### config.mk
export PLATFORM = asap7
export DESIGN_NAME = gpr_exec_unit
export DESIGN_NICKNAME = d
export VERILOG_FILES = /design/src/rtl/gpr_exec_pkg.sv /design/src/rtl/gpr_exec_unit_mul.sv /design/src/rtl/gpr_exec_unit.sv
export SDC_FILE = /design/constraint.sdc
export NUM_CORES = 2
export LEC_CHECK = 0
export BUFFER_PORTS_ARGS = -buffer_cell BUFx2_ASAP7_75t_R
export CAP_MARGIN = 30
export CELL_PAD_IN_SITES_DETAIL_PLACEMENT = 1
export CELL_PAD_IN_SITES_GLOBAL_PLACEMENT = 1
export CORE_MARGIN = 1
export CORE_UTILIZATION = 51
export CORNER = TC
export DETAILED_ROUTE_END_ITERATION = 8
export GPL_TIMING_DRIVEN = 0
export PLACE_DENSITY = 0.95
export SYNTH_ARGS = -nofsm -noshare
export SYNTH_HDL_FRONTEND = slang
export SYNTH_SLANG_ARGS = --single-unit
export TNS_END_PERCENT = 10
### constraint.sdc
# times in ps, capacitances in fF
create_clock -name clk -period 990 [get_ports clk]
set_clock_uncertainty 10 [all_clocks]
set_input_delay 99 -clock clk [delete_from_list [all_inputs] [get_ports clk]]
set_output_delay 99 -clock clk [all_outputs]
set_load 2 [all_outputs]
### src/rtl/gpr_exec_pkg.sv
// Shared definitions for the clocked GPR execution unit.
// Contents: opcode values, instruction field positions, FSM state enum and
// bit positions inside the 4-bit flags word {sign, zero, carry, overflow}.
package gpr_exec_pkg;

    // Instruction field positions within the 32-bit IR
    localparam int OPER_LSB     = 27;
    localparam int OPER_W       = 5;
    localparam int RDST_LSB     = 22;
    localparam int RSRC1_LSB    = 17;
    localparam int IMM_MODE_BIT = 16;
    localparam int RSRC2_LSB    = 11;
    localparam int ISRC_W       = 16;

    // Opcodes; 12..31 are illegal
    localparam logic [4:0] OP_MOVSGPR = 5'd0;
    localparam logic [4:0] OP_MOV     = 5'd1;
    localparam logic [4:0] OP_ADD     = 5'd2;
    localparam logic [4:0] OP_SUB     = 5'd3;
    localparam logic [4:0] OP_MUL     = 5'd4;
    localparam logic [4:0] OP_OR      = 5'd5;
    localparam logic [4:0] OP_AND     = 5'd6;
    localparam logic [4:0] OP_XOR     = 5'd7;
    localparam logic [4:0] OP_XNOR    = 5'd8;
    localparam logic [4:0] OP_NAND    = 5'd9;
    localparam logic [4:0] OP_NOR     = 5'd10;
    localparam logic [4:0] OP_NOT     = 5'd11;

    typedef enum logic [1:0] {
        ST_IDLE   = 2'd0,
        ST_MUL    = 2'd1,
        ST_RETIRE = 2'd2
    } state_t;

    // Bit positions inside the flags word
    localparam int FLAG_SIGN  = 3;
    localparam int FLAG_ZERO  = 2;
    localparam int FLAG_CARRY = 1;
    localparam int FLAG_OVF   = 0;

endpackage

### src/rtl/gpr_exec_unit_mul.sv
// Iterative shift-add multiplier retiring MUL_ITER multiplier bits per cycle.
// Ports: clk, sys_rst (sync, active high), start (load a/b and do first step),
//        a/b operands, busy (steps outstanding), done (one-cycle pulse once
//        product is final), product (2*DATA_W, valid while done is high).
// The first partial product is accumulated at the start edge, so after
// DATA_W/MUL_ITER edges the product is complete and done is raised.
module gpr_seq_mul #(
    parameter int DATA_W   = 16,
    parameter int MUL_ITER = 1
) (
    input  logic                  clk,
    input  logic                  sys_rst,
    input  logic                  start,
    input  logic [DATA_W-1:0]     a,
    input  logic [DATA_W-1:0]     b,
    output logic                  busy,
    output logic                  done,
    output logic [2*DATA_W-1:0]   product
);
    localparam int STEPS = DATA_W / MUL_ITER;
    localparam int CNT_W = $clog2(STEPS + 1);

    logic [2*DATA_W-1:0] mcand_r;
    logic [2*DATA_W-1:0] acc_r;
    logic [DATA_W-1:0]   mplier_r;
    logic [CNT_W-1:0]    cnt_r;
    logic                busy_r;
    logic                done_r;
    logic [2*DATA_W-1:0] partial_s;

    // Sum of the shifted multiplicand for each set bit of the retired slice
    function automatic logic [2*DATA_W-1:0] partial(input logic [2*DATA_W-1:0] m,
                                                    input logic [MUL_ITER-1:0] bits);
        logic [2*DATA_W-1:0] sum;
        sum = {(2*DATA_W){1'b0}};
        for (int i = 0; i < MUL_ITER; i++) begin
            if (bits[i]) begin
                sum = sum + (m << i);
            end else begin
                sum = sum;
            end
        end
        return sum;
    endfunction

    // Partial product for this cycle: from fresh operands on start, else from state
    always_comb begin
        partial_s = {(2*DATA_W){1'b0}};
        if (start) begin
            partial_s = partial({{DATA_W{1'b0}}, a}, b[MUL_ITER-1:0]);
        end else begin
            partial_s = partial(mcand_r, mplier_r[MUL_ITER-1:0]);
        end
    end

    // Shift-add datapath and step counter
    always_ff @(posedge clk) begin
        if (sys_rst) begin
            mcand_r  <= {(2*DATA_W){1'b0}};
            acc_r    <= {(2*DATA_W){1'b0}};
            mplier_r <= {DATA_W{1'b0}};
            cnt_r    <= {CNT_W{1'b0}};
            busy_r   <= 1'b0;
            done_r   <= 1'b0;
        end else if (start) begin
            acc_r    <= partial_s;
            mcand_r  <= {{DATA_W{1'b0}}, a} << MUL_ITER;
            mplier_r <= b >> MUL_ITER;
            cnt_r    <= CNT_W'(1);
            busy_r   <= 1'b1;
            done_r   <= 1'b0;
        end else if (busy_r) begin
            acc_r    <= acc_r + partial_s;
            mcand_r  <= mcand_r << MUL_ITER;
            mplier_r <= mplier_r >> MUL_ITER;
            cnt_r    <= cnt_r + CNT_W'(1);
            if (cnt_r == CNT_W'(STEPS - 1)) begin
                busy_r <= 1'b0;
                done_r <= 1'b1;
            end else begin
                done_r <= 1'b0;
            end
        end else begin
            done_r <= 1'b0;
        end
    end

    assign busy    = busy_r;
    assign done    = done_r;
    assign product = acc_r;

endmodule

### src/rtl/gpr_exec_unit.sv
// Clocked GPR execution unit: accepts one instruction per ir_valid/ir_ready
// handshake, executes it against a registered GPR file and SGPR, updates the
// flags and pulses done (plus err for illegal opcodes) in the RETIRE state.
// Ports: clk, sys_rst (sync, active high), ir_in/ir_valid/ir_ready handshake,
//        done/err retire pulses, flags {sign,zero,carry,overflow},
//        dbg_addr/dbg_data combinational GPR read, sgpr contents.
module gpr_exec_unit
    import gpr_exec_pkg::*;
#(
    parameter int DATA_W   = 16,
    parameter int NREG     = 32,
    parameter int MUL_ITER = 1
) (
    input  logic                    clk,
    input  logic                    sys_rst,
    input  logic [31:0]             ir_in,
    input  logic                    ir_valid,
    output logic                    ir_ready,
    output logic                    done,
    output logic                    err,
    output logic [3:0]              flags,
    input  logic [$clog2(NREG)-1:0] dbg_addr,
    output logic [DATA_W-1:0]       dbg_data,
    output logic [DATA_W-1:0]       sgpr
);
    localparam int AW  = $clog2(NREG);
    localparam int MSB = DATA_W - 1;

    state_t              state_r;
    logic [DATA_W-1:0]   gpr_r [NREG];
    logic [DATA_W-1:0]   sgpr_r;
    logic [3:0]          flags_r;
    logic                done_r;
    logic                err_r;
    logic [AW-1:0]       mul_rdst_r;

    logic [4:0]          op_s;
    logic [AW-1:0]       rdst_s;
    logic [AW-1:0]       rsrc1_s;
    logic [AW-1:0]       rsrc2_s;
    logic                imm_mode_s;
    logic [DATA_W-1:0]   imm_s;
    logic [DATA_W-1:0]   op1_s;
    logic [DATA_W-1:0]   op2_s;
    logic [DATA_W-1:0]   src_s;
    logic [DATA_W-1:0]   result_s;
    logic [DATA_W:0]     sum_s;
    logic                carry_s;
    logic                ovf_s;
    logic                legal_s;
    logic                is_mul_s;
    logic                accept_s;
    logic [3:0]          flags_next_s;
    logic [3:0]          mul_flags_s;
    logic                mul_start_s;
    logic                mul_busy_s;
    logic                mul_done_s;
    logic [2*DATA_W-1:0] mul_prod_s;

    assign op_s       = ir_in[OPER_LSB +: OPER_W];
    assign rdst_s     = ir_in[RDST_LSB +: AW];
    assign rsrc1_s    = ir_in[RSRC1_LSB +: AW];
    assign rsrc2_s    = ir_in[RSRC2_LSB +: AW];
    assign imm_mode_s = ir_in[IMM_MODE_BIT];

    // Immediate: zero-extend isrc, or truncate when DATA_W is narrower
    always_comb begin
        imm_s = {DATA_W{1'b0}};
        for (int i = 0; i < DATA_W; i++) begin
            imm_s[i] = (i < ISRC_W) ? ir_in[i] : 1'b0;
        end
    end

    assign op1_s    = gpr_r[rsrc1_s];
    assign op2_s    = imm_mode_s ? imm_s : gpr_r[rsrc2_s];
    assign src_s    = imm_mode_s ? imm_s : op1_s;
    assign sum_s    = {1'b0, op1_s} + {1'b0, op2_s};
    assign ir_ready = (state_r == ST_IDLE) & ~sys_rst;
    assign accept_s = ir_valid & ir_ready;

    // Single-cycle ALU and opcode legality
    always_comb begin
        result_s = {DATA_W{1'b0}};
        carry_s  = 1'b0;
        ovf_s    = 1'b0;
        legal_s  = 1'b1;
        is_mul_s = 1'b0;
        case (op_s)
            OP_MOVSGPR: result_s = sgpr_r;
            OP_MOV:     result_s = src_s;
            OP_ADD: begin
                result_s = sum_s[DATA_W-1:0];
                carry_s  = sum_s[DATA_W];
                ovf_s    = (op1_s[MSB] == op2_s[MSB]) && (result_s[MSB] != op1_s[MSB]);
            end
            OP_SUB: begin
                result_s = op1_s - op2_s;
                carry_s  = (op1_s < op2_s);
                ovf_s    = (op1_s[MSB] != op2_s[MSB]) && (result_s[MSB] != op1_s[MSB]);
            end
            OP_MUL:     is_mul_s = 1'b1;
            OP_OR:      result_s = op1_s | op2_s;
            OP_AND:     result_s = op1_s & op2_s;
            OP_XOR:     result_s = op1_s ^ op2_s;
            OP_XNOR:    result_s = ~(op1_s ^ op2_s);
            OP_NAND:    result_s = ~(op1_s & op2_s);
            OP_NOR:     result_s = ~(op1_s | op2_s);
            OP_NOT:     result_s = ~src_s;
            default:    legal_s  = 1'b0;
        endcase
    end

    // Flag words for the single-cycle result and the multiplier result
    always_comb begin
        flags_next_s              = 4'b0000;
        flags_next_s[FLAG_SIGN]   = result_s[MSB];
        flags_next_s[FLAG_ZERO]   = (result_s == {DATA_W{1'b0}});
        flags_next_s[FLAG_CARRY]  = carry_s;
        flags_next_s[FLAG_OVF]    = ovf_s;
        mul_flags_s               = 4'b0000;
        mul_flags_s[FLAG_SIGN]    = mul_prod_s[MSB];
        mul_flags_s[FLAG_ZERO]    = (mul_prod_s[DATA_W-1:0] == {DATA_W{1'b0}});
        mul_flags_s[FLAG_CARRY]   = (mul_prod_s[2*DATA_W-1:DATA_W] != {DATA_W{1'b0}});
        mul_flags_s[FLAG_OVF]     = (mul_prod_s[2*DATA_W-1:DATA_W] != {DATA_W{1'b0}});
    end

    assign mul_start_s = accept_s & is_mul_s & ~mul_busy_s;

    gpr_seq_mul #(
        .DATA_W   (DATA_W),
        .MUL_ITER (MUL_ITER)
    ) u_mul (
        .clk     (clk),
        .sys_rst (sys_rst),
        .start   (mul_start_s),
        .a       (op1_s),
        .b       (op2_s),
        .busy    (mul_busy_s),
        .done    (mul_done_s),
        .product (mul_prod_s)
    );

    // Control FSM, register file, SGPR, flags and retire pulses
    always_ff @(posedge clk) begin
        if (sys_rst) begin
            for (int i = 0; i < NREG; i++) begin
                gpr_r[i] <= {DATA_W{1'b0}};
            end
            sgpr_r     <= {DATA_W{1'b0}};
            flags_r    <= 4'b0000;
            done_r     <= 1'b0;
            err_r      <= 1'b0;
            mul_rdst_r <= {AW{1'b0}};
            state_r    <= ST_IDLE;
        end else begin
            case (state_r)
                ST_IDLE: begin
                    done_r <= 1'b0;
                    err_r  <= 1'b0;
                    if (accept_s) begin
                        if (is_mul_s) begin
                            mul_rdst_r <= rdst_s;
                            state_r    <= ST_MUL;
                        end else begin
                            // Illegal opcodes retire with err and leave state untouched
                            if (legal_s) begin
                                gpr_r[rdst_s] <= result_s;
                                flags_r       <= flags_next_s;
                            end else begin
                                flags_r <= flags_r;
                            end
                            done_r  <= 1'b1;
                            err_r   <= ~legal_s;
                            state_r <= ST_RETIRE;
                        end
                    end else begin
                        state_r <= ST_IDLE;
                    end
                end
                ST_MUL: begin
                    err_r <= 1'b0;
                    if (mul_done_s) begin
                        gpr_r[mul_rdst_r] <= mul_prod_s[DATA_W-1:0];
                        sgpr_r            <= mul_prod_s[2*DATA_W-1:DATA_W];
                        flags_r           <= mul_flags_s;
                        done_r            <= 1'b1;
                        state_r           <= ST_RETIRE;
                    end else begin
                        done_r  <= 1'b0;
                        state_r <= ST_MUL;
                    end
                end
                ST_RETIRE: begin
                    done_r  <= 1'b0;
                    err_r   <= 1'b0;
                    state_r <= ST_IDLE;
                end
                default: begin
                    done_r  <= 1'b0;
                    err_r   <= 1'b0;
                    state_r <= ST_IDLE;
                end
            endcase
        end
    end

    assign done     = done_r;
    assign err      = err_r;
    assign flags    = flags_r;
    assign sgpr     = sgpr_r;
    assign dbg_data = gpr_r[dbg_addr];

endmodule

==> impl_metrics.py <==
metrics = {
    "worst_setup_path": {
        "reg2reg_depth": 22,
        "crit_required_ps": 1065,
        "crit_path_end_kind": "flop",
        "r2r_slack_ps": 97,
        "cp.arrival_ps": 1072,
        "path_common_cell": "BUFx2",
        "r2r-end": "gpr_r[0][15]",
        "slowest_delay_ps": 67,
        "crit_end": "gpr_r[0][15]",
        "timing.rr.start": "gpr_r[10][5]",
        "cp_slowest_cell": "BUFx2",
        "cp-startpoint": "ir_in[19]",
        "cp-start-kind": "input port",
        "cp_cell_sequence": "BUFx2, NOR2x1, BUFx2, BUFx2, AO222x2, AOI211x1, AO211x2, AOI21x1, MAJx2, AO21x1, OA211x2, OA21x2, AO21x1, AO32x1, BUFx2, FAx1, OA222x2, OA211x2, AND4x1, OA211x2, AO21x1, BUFx3, BUFx6f, OAI21x1",
        "crit_fanout": 10,
        "criticalPathCategory": "input port to flop",
    },
    "timing": {
        "rsz0062_at_grt": "false",
        "whs_ps": 20.3,
        "finalSetupViolCount": 21,
        "final.setup.worst_slack_ps": -7.62,
        "max_freq_ghz": 1.00,
        "hold_viol": 0,
        "tightest_slew_ps": 169,
        "finalCriticalPeriod_ps": 998,
        "fin_crit_sh_pct": 101,
        "maxSlewViolCount": 0,
        "slew_headroom_pct": 47.1,
        "tns_ps": -78.4,
    },
    "logic_synthesis": {
        "yosys_register_bits": 625,
        "yosys_warnings": 1,
        "yosys.area.top_type_share_pct": 25.2,
        "yosysSeqAreaShare_pct": 25.2,
        "synthFlopType": "DFFHQNx1",
        "synthCells": 6309,
        "synth-async-reset-ratio_pct": 0,
        "syn_nets": 6352,
        "synth_area_per_cell_um2": 0.115,
        "synth_top_area_cell": "DFFHQNx1",
        "yosys-top-cells-area": "DFFHQNx1 (25%), OA211x2 (12%), NAND2x1 (10%)",
        "synth_top_cells_by_count": "NAND2x1 (857), OA211x2 (753), DFFHQNx1 (625), AO21x1 (610), OR3x1 (496)",
        "yosysMostFrequentCell": "NAND2x1",
        "netlist_area_um2": 724,
        "synth.distinct_cells": 53,
    },
    "clock_tree": {
        "cts_tree": "built",
        "numCtsBuffers": 36,
        "holdBufCountCts": 0,
        "path_clk_slew_ps": 18,
        "clk_latency_ps": 109,
        "clock-sinks": 625,
        "h-tree-depth": 2,
        "post-cts-setup-buffers": 0,
        "clock_path_buffers": 3,
        "cts_resized": 0,
        "root_buffer": "BUFx8",
    },
    "detailed_routing": {
        "drc": 0,
        "antenna_left": 0,
        "wl_m2_um": 8430,
        "wl_m3_um": 14700,
        "wirelength_um": 37300,
        "avgViaCountPerCell": 11.3,
        "dr.pass1.iters": 8,
        "drt_iter0_markers": 3469,
        "vias": 76500,
        "wl_m4_um": 8260,
        "wl_per_cell_um": 5.50,
    },
    "floorplan": {
        "start_util_pct": 51.2,
        "die-area_mm2": 0.00157,
        "core_area_mm2": 0.00141,
        "die_h_um": 39.7,
        "num_rows": 139,
        "io_pins": 79,
        "dieWidth_um": 39.7,
    },
    "finish": {
        "fillers": 10200,
        "fin_nets": 6456,
        "post-route-util_pct": 53.4,
        "area_delta_synth_final_pct": 4.28,
        "finalNonFillerCells": 6787,
        "drive_gt1_share_pct": 37.0,
        "antenna_cells": 0,
    },
    "power_and_ir_drop": {
        "p_clk_share_pct": 30.6,
        "peakVddDrop_uv": 2410,
        "combPwrFrac_pct": 31.6,
        "pwr-share-seq_pct": 37.8,
        "power_leakage_nw": 738,
        "switching_share_pct": 36.1,
        "switchingPower_mw": 0.727,
        "cellPowerDensity_mw_per_mm2": 2670,
        "p_int_mw": 1.29,
    },
    "placement": {
        "place.detailed.hpwl_um": 28300,
        "place.gp.congestion": 0.964,
        "post-place-ws_ps": -53.9,
        "port_buffers": 66,
        "dp.cells": 6723,
    },
    "global_route": {
        "grt_pass1_wl_um": 48000,
        "grt_max_degree": 25,
        "grtUsageTotal_pct": 26.8,
        "grt_pass1_vias": 62800,
        "grt_remaining_overflow": 0,
    },
    "hold_path": {
        "hold_class": "input port to flop",
    },
    "run": {
        "cap_viol_max_count": 0,
    },
    "outcome": {
        "outcome": "complete, but fails checks",
        "violations": "negative setup slack",
    },
}
[worst min-delay path by stage]
stage | slack, ps | startpoint | cells after the start | end
3_3_place_gp | 47 | u_mul.mplier_r[11] | 1 | u_mul.mplier_r[10]
6_report | 20 | ir_in[23] | 2 | mul_rdst_r[1]
5_1_grt | 17 | ir_in[22] | 2 | mul_rdst_r[0]
3_5_place_dp | 48 | u_mul.mplier_r[11] | 1 | u_mul.mplier_r[10]
4_1_cts | 15 | ir_in[23] | 2 | mul_rdst_r[1]
2_1_floorplan | 47 | u_mul.mplier_r[11] | 1 | u_mul.mplier_r[10]
[through the flow]
| step | power, mW | instance area (µm²) |
|---|---|---|
| 2_1_floorplan | 1.21 | 724 |
| 3_3_place_gp | 1.37 | 739 |
| 3_5_place_dp | 1.38 | 739 |
| 4_1_cts | 1.96 | 755 |
| 5_1_grt | 2.00 | 755 |
| 6_report | 2.01 | 755 |
[flip-flops by register name, indices dropped and copies added, names as in the netlist, 4 cells and up]
| register | count |
|---|---|
| gpr_r | 512 |
| u_mul.product | 32 |
| u_mul.mcand_r | 31 |
| sgpr | 16 |
| u_mul.mplier_r | 15 |
| mul_rdst_r | 5 |
| u_mul.cnt_r | 5 |
| flags | 4 |
[placed cells by master, fill, tap and decap left out, drive strengths merged, types with 34 or more instances in the layout]
cell,synthesis,layout
OA211,753,753
AOI21,43,43
OR2,91,91
OA21,491,491
OR4,38,38
AND4,34,34
DFFHQN,625,625
XNOR2,45,45
OR3,496,496
AND3,124,124
AO32,38,38
OAI21,298,298
NOR2,215,215
NAND2,858,858
MAJ,45,45
INV,474,486
AND2,148,148
BUF,598,716
AOI211,63,63
AO21,612,612
[logic make-up (layout without fill, tap and decap cells)]
group | after synthesis | count (layout) | share of synthesized area, %
AOI/OAI and AO/OA | 2447 | 2447 | 37.4
adders and majority gates | 48 | 48 | 0.901
DFF | 625 | 625 | 25.2
buffers and inverters | 1072 | 1202 | 9.72
xor gates and xnor gates | 54 | 54 | 1.20
and+or+nand+nor | 2063 | 2063 | 25.6
[critical path, delay by kind of cell]
| family | cells | cell delay, ps |
|---|---|---|
| compound gates | 14 | 524 |
| buf+inv | 6 | 243 |
| simple gates | 2 | 84 |
| fa+ha+maj | 2 | 82 |
[routing by layer]
metal	vias to the layer above	share of wire (%)	GRT usage [%]
M7	-	0.59	0.827
M6	151	4.1	3.96
M5	1091	11	17.0
M4	3671	22	20.8
M3	10900	39	46.5
M2	38200	23	47.3
M1	22600	-	-
[final cells by class]
class | count | area, µm² | area share [%]
Timing Repair Buffer | 66 | 4.81 | 0.638
Multi-Input combinational cell | 4612 | 471 | 62.4
Clock inverter | 12 | 1.24 | 0.164
Tap cell | 348 | 10.1 | 1.34
Clock buffer | 52 | 14.8 | 1.96
Inverter | 474 | 20.8 | 2.76
Sequential cell | 625 | 182 | 24.1
Buffer | 598 | 49.5 | 6.56
[power groups by stage]
stage / sequential (mW) / clock, mW / combinational [mW]
4_1_cts: 0.763 / 0.605 / 0.593
5_1_grt: 0.760 / 0.627 / 0.617
3_5_place_dp: 0.789 / 0 / 0.591
6_report: 0.761 / 0.617 / 0.636
2_1_floorplan: 0.787 / 0 / 0.421
3_3_place_gp: 0.788 / 0 / 0.584
Power figures use the tool's default switching activity.
